===== config.mk =====
export PLATFORM = ihp-sg13g2
export DESIGN_NAME = led_pwm_fader
export DESIGN_NICKNAME = d
export VERILOG_FILES = /design/src/rtl/led_pwm_fader.sv
export SDC_FILE = /design/constraint.sdc
export NUM_CORES = 1
export LEC_CHECK = 0
export ABC_AREA = 1
export BUFFER_PORTS_ARGS = -buffer_cell sg13g2_buf_2
export CAP_MARGIN = 10
export CORE_MARGIN = 20
export CORE_UTILIZATION = 60
export DETAILED_ROUTE_END_ITERATION = 7
export PLACE_DENSITY = 0.87
export SETUP_SLACK_MARGIN = 0.2
export SYNTH_ARGS = -nofsm -noshare
export SYNTH_HDL_FRONTEND = slang
export SYNTH_SLANG_ARGS = --single-unit

===== constraint.sdc =====
create_clock -name Clk -period 1.7 [get_ports Clk]
set_input_delay 0.255 -clock Clk [delete_from_list [all_inputs] [get_ports Clk]]
set_output_delay 0.255 -clock Clk [all_outputs]
set_load 0.05 [all_outputs]

===== src/rtl/led_pwm_fader.sv =====
// led_pwm_fader: LED output stage driven by mode/level commands from the MCU
// register logic. Two PWM-dimmed LEDs (primary and complementary) follow one
// of four modes: OFF, ON, BLINK or BREATHE (triangle fade up to the peak level).
module led_pwm_fader #(
    parameter int PWM_W       = 8,
    parameter int STEP_DIV    = 1953,
    parameter int BLINK_STEPS = 128
) (
    input  logic             Clk,
    input  logic             Rst,
    input  logic             CmdValid,
    output logic             CmdReady,
    input  logic [1:0]       CmdMode,
    input  logic [PWM_W-1:0] CmdLevel,
    output logic [1:0]       Mode,
    output logic [1:0]       Led
);

    localparam logic [1:0] MODE_OFF     = 2'd0;
    localparam logic [1:0] MODE_ON      = 2'd1;
    localparam logic [1:0] MODE_BLINK   = 2'd2;
    localparam logic [1:0] MODE_BREATHE = 2'd3;

    localparam logic DIR_UP   = 1'b0;
    localparam logic DIR_DOWN = 1'b1;

    // Counter widths stay at least one bit so a divider of 1 still elaborates.
    localparam int PRE_W = (STEP_DIV > 1) ? $clog2(STEP_DIV) : 1;
    localparam int BLK_W = (BLINK_STEPS > 1) ? $clog2(BLINK_STEPS) : 1;

    localparam logic [PRE_W-1:0] PRE_LAST = PRE_W'(STEP_DIV - 1);
    localparam logic [BLK_W-1:0] BLK_LAST = BLK_W'(BLINK_STEPS - 1);

    logic             r_ready;
    logic [1:0]       r_mode;
    logic [PWM_W-1:0] r_level;
    logic [PWM_W-1:0] r_bright;
    logic             r_dir;
    logic [PWM_W-1:0] r_pwm_cnt;
    logic [PRE_W-1:0] r_presc;
    logic [BLK_W-1:0] r_blink_cnt;
    logic [1:0]       r_led;

    logic             w_accept;
    logic             w_strobe;
    logic [PWM_W-1:0] w_duty0;
    logic [PWM_W-1:0] w_duty1;

    assign w_accept = CmdValid && r_ready;
    assign w_strobe = (r_presc == PRE_LAST);

    // Complementary channel shows the headroom L-b; b never exceeds L so it cannot wrap.
    assign w_duty0 = (r_mode == MODE_OFF) ? '0 : r_bright;
    assign w_duty1 = (r_mode == MODE_OFF) ? '0 : (r_level - r_bright);

    assign CmdReady = r_ready;
    assign Mode     = r_mode;
    assign Led      = r_led;

    // Ready drops for exactly one cycle after each accepted command.
    // NOTE: reset is synchronous here (sampled only at the clock edge), and every
    // register below uses non-blocking assignment so all state updates see the
    // pre-edge values of each other, as real flops do.
    always_ff @(posedge Clk) begin
        if (Rst) begin
            r_ready <= 1'b0;
        end else begin
            r_ready <= !w_accept;
        end
    end

    // Free-running PWM counter; commands never disturb it.
    always_ff @(posedge Clk) begin
        if (Rst) begin
            r_pwm_cnt <= '0;
        end else begin
            r_pwm_cnt <= r_pwm_cnt + PWM_W'(1);
        end
    end

    // Step prescaler: restarts on a new command, wraps after the strobe cycle.
    always_ff @(posedge Clk) begin
        if (Rst) begin
            r_presc <= '0;
        end else if (w_accept || w_strobe) begin
            r_presc <= '0;
        end else begin
            r_presc <= r_presc + PRE_W'(1);
        end
    end

    // Mode/level capture and per-strobe brightness update for each mode.
    always_ff @(posedge Clk) begin
        if (Rst) begin
            r_mode      <= MODE_OFF;
            r_level     <= '0;
            r_bright    <= '0;
            r_dir       <= DIR_UP;
            r_blink_cnt <= '0;
        end else if (w_accept) begin
            r_mode      <= CmdMode;
            r_level     <= CmdLevel;
            r_bright    <= (CmdMode == MODE_ON) ? CmdLevel : '0;
            r_dir       <= DIR_UP;
            r_blink_cnt <= '0;
        end else if (w_strobe) begin
            case (r_mode)
                MODE_OFF: begin
                    r_bright <= '0;
                end
                MODE_ON: begin
                    r_bright <= r_level;
                end
                MODE_BLINK: begin
                    if (r_blink_cnt == BLK_LAST) begin
                        r_blink_cnt <= '0;
                        r_bright    <= (r_bright == '0) ? r_level : '0;
                    end else begin
                        r_blink_cnt <= r_blink_cnt + BLK_W'(1);
                    end
                end
                default: begin
                    // Triangle fade bounded by [0, L]; turning points reverse direction.
                    if (r_level == '0) begin
                        r_bright <= '0;
                    end else if (r_dir == DIR_UP) begin
                        if (r_bright < r_level) begin
                            r_bright <= r_bright + PWM_W'(1);
                        end else begin
                            r_dir    <= DIR_DOWN;
                            r_bright <= r_bright - PWM_W'(1);
                        end
                    end else begin
                        if (r_bright > '0) begin
                            r_bright <= r_bright - PWM_W'(1);
                        end else begin
                            r_dir    <= DIR_UP;
                            r_bright <= r_bright + PWM_W'(1);
                        end
                    end
                end
            endcase
        end
    end

    // Registered PWM compare drives the pins one cycle after b/pwm_cnt.
    always_ff @(posedge Clk) begin
        if (Rst) begin
            r_led <= 2'b00;
        end else begin
            r_led <= {(r_pwm_cnt < w_duty1), (r_pwm_cnt < w_duty0)};
        end
    end

endmodule


==> impl_metrics.env, run 1 <==
export IMPL_synth_compound_area_share_pct=14.12
export IMPL_die_w_um=139.0
export IMPL_dr_wl_metal4_um=931
export IMPL_path_class="reg -> reg"
export IMPL_synthSimpleGateAreaFrac_pct=33.02
export IMPL_cts_root_buf="buf_4"
export IMPL_dr_pass1_iters=4
export IMPL_htreeDepth=3
export IMPL_skew_ps=7.862
export IMPL_grt_pass1_vias=2929
export IMPL_final_common_cell="buf_1"
export IMPL_slowest_delay_ps=180
export IMPL_power_leakage_uw=0.1824
export IMPL_status="finished clean"
export IMPL_crit_path_end_kind="register"
export IMPL_rows=25
export IMPL_crit_fanout=5
export IMPL_rsz0062_at_grt="yes"
export IMPL_max_slew_margin_rel_pct=87.20
export IMPL_dr_wl_metal3_mm=4.973
export IMPL_drcViolationCount=0
export IMPL_synth_top_area_cell="dfrbpq_1"
export IMPL_synth_comb_area_leader="simple AND/OR/NAND/NOR gates"
export IMPL_diodes=0
export IMPL_syn_area_per_cell_um2=12.66
export IMPL_drv_fanout=0
export IMPL_synthMuxAreaShare_pct=0
export IMPL_synthTopCellsByArea="dfrbpq_1 40%, nand2_1 8.6%, nor2_1 7.8%"
export IMPL_slowest_stage="dfrbpq_1"
export IMPL_dp_cells=528
export IMPL_grt_overflow=0
export IMPL_grt_max_degree=9
export IMPL_io_buffers=17
export IMPL_drv_cap=0
export IMPL_yosysTopAreaCellShare_pct=39.95
export IMPL_wl_mm=12.07
export IMPL_netlist_instances=465
export IMPL_gp_congestion=0.5128
export IMPL_cts_tree="built"
export IMPL_period_share_pct=95.66
export IMPL_synth_seq_cells=48
export IMPL_hold_viol=0
export IMPL_final_antenna_net_count=0
export IMPL_powerDensity_nw_per_um2=365.2
export IMPL_setup_violations=0
export IMPL_crit_buf_inv=3
export IMPL_cts_buffers=9
export IMPL_setup_tns_ps=0
export IMPL_routed_via_density=5.852
export IMPL_multi_input_area_um2=3006
export IMPL_final_min_clock_period_ps=1626
export IMPL_final_cell_mix="61 x buf_1, 56 x nor2_1, 55 x inv_1, 55 x nand2_1, 48 x tiehi"
export IMPL_worst_setup_path_start_kind="register"
export IMPL_grt_pass1_wl_mm=16.98
export IMPL_die_area_um2=19330
export IMPL_synthXorXnorAreaFrac_pct=1.726
export IMPL_finalWorstSetupSlack_ps=73.78
export IMPL_critical_path_top_delay_family="simple AND/OR/NAND/NOR gates"
export IMPL_fill_cells=439
export IMPL_synth_seq_area_share_pct=39.95
export IMPL_cts_sinks=48
export IMPL_die_y_um=139.0
export IMPL_cp_required_ps=1810
export IMPL_ys_types=31
export IMPL_clock_path_buffers=2
export IMPL_ir_drop_v=0.003880
export IMPL_stdcell_count=587
export IMPL_crit_arrival_ps=1740
export IMPL_hpwl_mm=8.271
export IMPL_slew_violations=0
export IMPL_core_um2=9344
export IMPL_initial_core_util_pct=62.99
export IMPL_track_usage_pct=7.510
export IMPL_antenna_found_initial=0
export IMPL_hp_class="in -> reg"
export IMPL_max_freq_ghz=0.6149
export IMPL_taps=0
export IMPL_drt_iter0_markers=340
export IMPL_clk_pin_slew_worst_paths_ps=50
export IMPL_drive_gt1_share_pct=20.10
export IMPL_routedWlPerCell_um=20.57
export IMPL_yosys_warnings=1
export IMPL_worst_pin_slew_ps=320.9
export IMPL_path_cells="inv_2 > nor2_1 > inv_1 > nand2_2 > nor2_2 > nand2_2 > nor2_2 > nand4_1 > nand2_2 > inv_4 > nor2_2 > a21oi_2 > o21ai_1 > nand2_1 > a21oi_2"
export IMPL_regArea_um2=2380
export IMPL_io_pins=18
export IMPL_clk_latency_ps=230
export IMPL_via_count=3435
export IMPL_syn_to_final_growth_pct=18.53
export IMPL_syn_area_um2=5886
export IMPL_dpl_worst_slack_ps=81.63
export IMPL_fin_nets=602
export IMPL_wl_metal2_mm=6.159
export IMPL_cts_hold_buffers_added=0
[kinds of logic after synthesis]
| family | count (synthesis) |
|---|---|
| xor+xnor | 7 |
| flops | 48 |
| simple gates | 232 |
| buf+inv | 90 |
| other cells | 1 |
| compound gates | 87 |
[area by class of cell]
| cell class | instances | area share, % |
|---|---|---|
| Sequential cell | 48 | 34.12 |
| Clock buffer | 9 | 1.873 |
| Timing Repair Buffer | 81 | 9.233 |
| Tie cell | 48 | 4.993 |
| Inverter | 75 | 6.684 |
| Multi-Input combinational cell | 326 | 43.09 |
[worst min-delay path, delay by kind of cell]
family / cells / cell delay (ps)
AOI/OAI and AO/OA: 1 / 60
buffers and inverters: 1 / 60
and+or+nand+nor: 1 / 50
[cells in the mapped netlist]
cell type,number
a21o_1,3
a21oi_1,40
a21oi_2,3
a221oi_1,2
a22oi_1,2
and2_1,3
buf_1,5
buf_2,1
buf_4,4
buf_8,5
dfrbpq_1,48
inv_1,67
inv_2,6
inv_4,2
nand2_1,70
nand2_2,6
nand2b_1,5
nand3_1,19
nand3b_1,3
nand4_1,9
nor2_1,63
nor2_2,9
nor2b_1,7
nor2b_2,2
nor3_1,32
nor3_2,2
nor4_1,2
o21ai_1,37
tiehi,1
xnor2_1,6
xor2_1,1
[final timing paths]
| path | from | endpoint | slack (ps) | cells past startpoint |
|---|---|---|---|---|
| setup / recovery | r_level[5] | r_bright[4] | 70 | 15 |
| hold / removal | CmdLevel[2] | r_level[2] | 230 | 3 |
| setup reg to reg | r_level[5] | r_bright[4] | 70 | 15 |
| hold reg to reg | r_presc[0] | r_presc[0] | 280 | 1 |
[where the power goes]
part | switching (uW) | internal [uW]
Combinational | 316 | 183
Clock | 252 | 195
Sequential | 24.1 | 1580
Total | 593 | 1960
[metrics by stage]
step | util, % | power [uW] | area [um^2] | hold slack, ps
2_1_floorplan | - | 1927 | 6227 | 245.6
3_3_place_gp | 67.01 | 1988 | 6261 | 258.6
3_5_place_dp | 67.01 | 2001 | 6261 | 267.6
4_1_cts | 69.59 | 2461 | 6503 | 211.7
5_1_grt | 74.66 | 2642 | 6976 | 211.2
6_report | 74.66 | 2548 | 6976 | 227.6
[flip-flops by register name, summed over array words and instances (netlist names)]
signal,cells
Mode,2
r_pwm_cnt,8
CmdReady,1
r_dir,1
r_presc,11
r_bright,8
r_level,8
Led,2
r_blink_cnt,7
[routing by layer]
metal	vias to the layer above	GRT usage, %	part of all wire, %
Metal1	1733	-	-
Metal2	1542	18.98	51
Metal3	158	11.92	41
Metal4	2	0	7.7
Metal5	-	0	0.075
[repair_timing]
item                       CTS  global route
setup endpoints to repair    8            15
gates resized for setup     10            56
setup buffers               10            40
pin swaps                    6            35
Note: power is estimated with default switching activity, not from simulation.
==> inputs of run 2 (changes only) <==
--- a/config.mk
+++ b/config.mk
@@ -5,14 +5,14 @@
 export SDC_FILE = /design/constraint.sdc
 export NUM_CORES = 1
 export LEC_CHECK = 0
-export ABC_AREA = 1
 export BUFFER_PORTS_ARGS = -buffer_cell sg13g2_buf_2
 export CAP_MARGIN = 10
 export CORE_MARGIN = 20
 export CORE_UTILIZATION = 60
 export DETAILED_ROUTE_END_ITERATION = 7
-export PLACE_DENSITY = 0.87
+export PLACE_DENSITY = 0.86
 export SETUP_SLACK_MARGIN = 0.2
 export SYNTH_ARGS = -nofsm -noshare
 export SYNTH_HDL_FRONTEND = slang
 export SYNTH_SLANG_ARGS = --single-unit
+export TNS_END_PERCENT = 100
==> impl_metrics.env, run 2 <==
export IMPL_status="finished clean"
export IMPL_synth_top_flop_cell="dfrbpq_1"
export IMPL_cts_hold_buffers_added=0
export IMPL_diodes=0
export IMPL_stdcell_count=592
export IMPL_syn_area_um2=6762
export IMPL_drt_iter0_markers=260
export IMPL_ys_types=39
export IMPL_cp_required_ps=1790
export IMPL_final_cell_mix="76 x buf_1, 49 x nand2_1, 48 x tiehi"
export IMPL_setup_violations=0
export IMPL_track_usage_pct=8.728
export IMPL_skew_ps=16.08
export IMPL_largest_reg_flops=11
export IMPL_globalRoutemetal3Util_pct=12.36
export IMPL_clock_path_buffers=2
export IMPL_path_class="reg -> reg"
export IMPL_grt_busiest_layer="Metal2"
export IMPL_dp_cells=535
export IMPL_gp_congestion=0.4830
export IMPL_crit_path_end_kind="register"
export IMPL_core_um2=10780
export IMPL_die_area_um2=21360
export IMPL_multi_input_area_um2=3741
export IMPL_rows=27
export IMPL_powerDensity_nw_per_um2=354.2
export IMPL_yosysTopAreaCellShare_pct=34.77
export IMPL_post_route_util_pct=70.13
export IMPL_die_y_um=146.2
export IMPL_grt_overflow=0
export IMPL_metal4_usage_pct=0.6897
export IMPL_cts_buffers=9
export IMPL_final_min_clock_period_ps=1638
export IMPL_cts_sinks=48
export IMPL_dr_pass1_iters=4
export IMPL_io_pins=18
export IMPL_hold_ws_ps=188.9
export IMPL_drcViolationCount=0
export IMPL_routed_via_density=6.446
export IMPL_rsz0062_at_grt="yes"
export IMPL_period_share_pct=96.38
export IMPL_yosys_warnings=1
export IMPL_htreeDepth=3
export IMPL_drive_gt1_share_pct=14.53
export IMPL_reg2reg_setup_slack_ps=60
export IMPL_cts_tree="built"
export IMPL_setup_tns_ps=0
export IMPL_synth_top_area_cell="dfrbpq_1"
export IMPL_final_antenna_net_count=0
export IMPL_crit_arrival_ps=1730
export IMPL_ir_drop_v=0.004621
export IMPL_routedWlPerCell_um=23.10
export IMPL_hpwl_mm=9.582
export IMPL_wl_mm=13.68
export IMPL_syn_area_per_cell_um2=14.33
export IMPL_top_register="r_presc"
export IMPL_cts_root_buf="buf_4"
export IMPL_hold_viol=0
export IMPL_max_freq_ghz=0.6104
export IMPL_clk_latency_ps=250
export IMPL_synth_seq_cells=48
export IMPL_crit_fanout=5
export IMPL_max_slew_margin_rel_pct=88.08
export IMPL_fin_nets=600
export IMPL_power_uw=2677
export IMPL_grt_pass1_vias=3580
export IMPL_grt_max_degree=9
export IMPL_grt_util_metal2_pct=23.32
export IMPL_worst_setup_path_start_kind="register"
export IMPL_slew_violations=0
export IMPL_fill_cells=538
export IMPL_drv_cap=0
export IMPL_antenna_found_initial=0
export IMPL_via_count=3816
export IMPL_ys_top_cells_by_count="51 x nand2_1, 49 x nor2_1, 48 x dfrbpq_1"
export IMPL_synthTopCellsByArea="dfrbpq_1 35%, a221oi_1 5.8%, xnor2_1 5.8%"
export IMPL_final_common_cell="buf_1"
export IMPL_clk_pin_slew_worst_paths_ps=50
export IMPL_power_leakage_uw=0.2347
export IMPL_synth_seq_area_share_pct=34.77
export IMPL_io_buffers=17
export IMPL_initial_core_util_pct=62.74
export IMPL_synth_most_common_cell="nand2_1"
export IMPL_netlist_instances=472
export IMPL_die_w_um=146.2
export IMPL_drv_fanout=0
export IMPL_grt_pass1_wl_mm=21.75
export IMPL_regArea_um2=2382
export IMPL_syn_to_final_growth_pct=11.78
export IMPL_hp_class="in -> reg"
export IMPL_taps=0
export IMPL_worst_pin_slew_ps=298.9
-- run 2: changes by cell type in the layout (fill, tap and decap cells not counted), sizes merged, moves of 10 or more --
cell,delta
and2,+11
inv,-50
nor2,-23
nor3,-16
nand2b,+10
nand2,-25
xnor2,+21
o21ai,-11
a221oi,+25
buf,+21
-- run 2: what timing repair did --
item / CTS / global route
resized for setup: 24 / 17
pin swaps: 29 / 13
setup buffers: 35 / 6
setup endpoints to repair: 9 / 11
cloned: 0 / 0
-- run 2: per-layer routing --
layer	wire, um	part of all wire [%]	vias up
Metal1	-	-	1852
Metal2	6924	51	1722
Metal3	5386	39	242
Metal4	1366	10	0
Metal5	0	0	-
-- run 2: where the power goes --
| part | switching, uW | total [uW] | internal (uW) |
|---|---|---|---|
| clock network | 281 | 523 | 241 |
| logic | 319 | 555 | 236 |
| registers | 29.2 | 1600 | 1570 |
| total | 630 | 2680 | 2050 |
-- run 2: worst paths after layout --
kind	start	endpoint	cells after the start
setup / recovery	r_bright[0]	Led[1]	10
hold / removal	CmdMode[0]	Mode[0]	3
setup reg to reg	r_bright[0]	Led[1]	10
hold reg to reg	r_presc[0]	r_presc[0]	1
-- run 2: cell families after synthesis --
| logic type | count (synthesis) | synth area share [%] |
|---|---|---|
| AOI/OAI and AO/OA | 105 | 17.01 |
| xor gates and xnor gates | 37 | 7.942 |
| buffers and inverters | 63 | 10.87 |
| DFF | 48 | 34.77 |
| muxes | 2 | 0.5366 |
| other | 1 | 0.1073 |
| and+or+nand+nor | 216 | 28.76 |
-- run 2: worst max-delay path: stages (launching register included) --
cell	delay [ps]
dfrbpq_2	210
nor2b_2	100
a221oi_1	200
buf_2	150
nor4_2	50
a221oi_1	120
buf_2	130
a21o_1	110
a22oi_1	60
or4_1	200
a221oi_1	150
-- run 2: metrics by stage --
| step | instance area, um^2 | setup WS (ps) |
|---|---|---|
| after detailed placement | 6936 | -10.45 |
| final | 7559 | 61.61 |
| after global routing | 7559 | -20.97 |
| after floorplan | 7107 | 206.6 |
| after CTS | 7459 | 146.5 |
| after global placement | 6936 | 18.22 |
-- run 2: area by class of cell --
| class | count | area share [%] |
|---|---|---|
| multi-input combinational | 360 | 49.50 |
| timing repair buffer | 95 | 10.13 |
| inverter | 25 | 1.848 |
| tie | 48 | 4.609 |
| clock buffer | 16 | 2.400 |
| sequential | 48 | 31.52 |
==> inputs of run 3 (changes only) <==
--- a/config.mk
+++ b/config.mk
@@ -8,9 +8,9 @@
 export BUFFER_PORTS_ARGS = -buffer_cell sg13g2_buf_2
 export CAP_MARGIN = 10
 export CORE_MARGIN = 20
-export CORE_UTILIZATION = 60
+export CORE_UTILIZATION = 61
 export DETAILED_ROUTE_END_ITERATION = 7
-export PLACE_DENSITY = 0.86
+export PLACE_DENSITY = 0.9
 export SETUP_SLACK_MARGIN = 0.2
 export SYNTH_ARGS = -nofsm -noshare
 export SYNTH_HDL_FRONTEND = slang
==> impl_metrics.env, run 3 (synthesis results as in run 2) <==
export IMPL_setup_tns_ps=0
export IMPL_die_area_um2=21110
export IMPL_worstSetupStartpoint="r_bright[1]"
export IMPL_initial_core_util_pct=63.03
export IMPL_die_y_um=145.3
export IMPL_antenna_found_initial=0
export IMPL_clk_pin_slew_worst_paths_ps=50
export IMPL_grt_overflow=0
export IMPL_worstSetupEndpoint="Led[1]"
export IMPL_die_w_um=145.3
export IMPL_final_common_cell="buf_1"
export IMPL_rsz0062_at_grt="yes"
export IMPL_crit_arrival_ps=1720
export IMPL_final_cell_mix="79 x buf_1, 50 x nand2_1, 49 x nor2_1"
export IMPL_power_leakage_uw=0.2348
export IMPL_grt_pass1_wl_mm=21.19
export IMPL_cts_sinks=48
export IMPL_hold_ws_ps=191.8
export IMPL_powerDensity_nw_per_um2=348.6
export IMPL_grt_pass1_vias=3484
export IMPL_drv_cap=0
export IMPL_crit_path_end_kind="register"
export IMPL_syn_to_final_growth_pct=11.59
export IMPL_fin_nets=603
export IMPL_cp_required_ps=1810
export IMPL_ff2ff_path_depth=10
export IMPL_drcViolationCount=0
export IMPL_clock_path_buffers=2
export IMPL_hold_viol=0
export IMPL_routed_via_density=6.346
export IMPL_worst_pin_slew_ps=304.5
export IMPL_final_antenna_net_count=0
export IMPL_core_um2=10730
export IMPL_rows=27
export IMPL_routedWlPerCell_um=22.64
export IMPL_top_register="r_presc"
export IMPL_setup_violations=0
export IMPL_skew_ps=5.798
export IMPL_wl_mm=13.47
export IMPL_hp_class="in -> reg"
export IMPL_clk_latency_ps=230
export IMPL_drive_gt1_share_pct=13.45
export IMPL_slew_violations=0
export IMPL_hpwl_mm=9.793
export IMPL_cts_root_buf="buf_4"
export IMPL_cts_tree="built"
export IMPL_drt_iter0_markers=418
export IMPL_htreeDepth=3
export IMPL_worst_setup_path_start_kind="register"
export IMPL_max_freq_ghz=0.6205
export IMPL_status="finished clean"
export IMPL_diodes=0
export IMPL_crit_fanout=6
export IMPL_grt_max_degree=9
export IMPL_drv_fanout=0
export IMPL_dr_wl_metal3_mm=5.230
export IMPL_via_count=3776
export IMPL_dr_pass1_iters=4
export IMPL_r2r_start="r_bright[1]"
export IMPL_rr_endpoint="Led[1]"
export IMPL_reg2reg_setup_slack_ps=90
export IMPL_finalWorstSetupSlack_ps=88.51
export IMPL_dr_wl_metal4_mm=1.404
export IMPL_wl_metal2_mm=6.778
export IMPL_final_min_clock_period_ps=1611
export IMPL_max_slew_margin_rel_pct=87.86
export IMPL_dpl_worst_slack_ps=31.55
export IMPL_track_usage_pct=8.540
export IMPL_io_pins=18
export IMPL_ir_drop_v=0.004275
export IMPL_largest_reg_flops=11
export IMPL_path_class="reg -> reg"
export IMPL_cts_buffers=9
export IMPL_period_share_pct=94.79
export IMPL_taps=0
export IMPL_io_buffers=17
export IMPL_gp_congestion=0.4771
[run 3: worst max-delay path, stage by stage (launching register included)]
cell and delay [ps]:
dfrbpq_2 220, nand2b_1 110, a221oi_1 190, buf_1 120, nor3_2 40, o21ai_1 180, buf_2 150, mux2_1 170
a21o_1 120, a221oi_1 90, a221oi_1 90
[run 3: worst min path at each step]
| stage | depth (start not counted) | startpoint | end | slack, ps |
|---|---|---|---|---|
| 6_report | 3 | CmdLevel[0] | r_level[0] | 190 |
| 5_1_grt | 3 | CmdLevel[0] | r_level[0] | 180 |
| 4_1_cts | 3 | CmdLevel[0] | r_level[0] | 180 |
| 3_5_place_dp | 1 | r_presc[0] | r_presc[0] | 310 |
| 3_3_place_gp | 1 | r_presc[0] | r_presc[0] | 300 |
| 2_1_floorplan | 1 | r_presc[0] | r_presc[0] | 280 |
[run 3: routing by layer]
layer	vias to the layer above	GRT usage (%)	part of all wire, %
Metal1	1856	-	-
Metal2	1664	23.62	50
Metal3	246	11.76	39
Metal4	10	0.3477	10
Metal5	-	0	0.42
[run 3: per-stage QoR]
stage	total power [uW]	utilization [%]	area (um^2)	instances
after floorplan	1992	-	7107	519
after global placement	2040	64.82	6955	538
after detailed placement	2057	64.82	6955	538
after CTS	2607	68.76	7377	579
after global routing	2728	70.34	7546	595
final	2630	70.34	7546	595
[run 3: power breakdown]
group | internal, uW | switching [uW]
registers | 1570 | 28.2
clock network | 241 | 265
logic | 216 | 310
[run 3: timing repair]
action	4_1_cts	5_1_grt
resized for setup	23	12
setup buffers	25	16
hold buffers	0	0
pin swaps	28	30
setup endpoints to repair	12	20
[run 3: cell type report]
class / count / area, um^2
fillers: 515 / 3182
repair buffers: 98 / 778.4
clock buffers: 16 / 181.4
tie cells: 48 / 348.4
multi-input cells: 360 / 3720
inverters: 25 / 137.9
flip-flops and latches: 48 / 2380
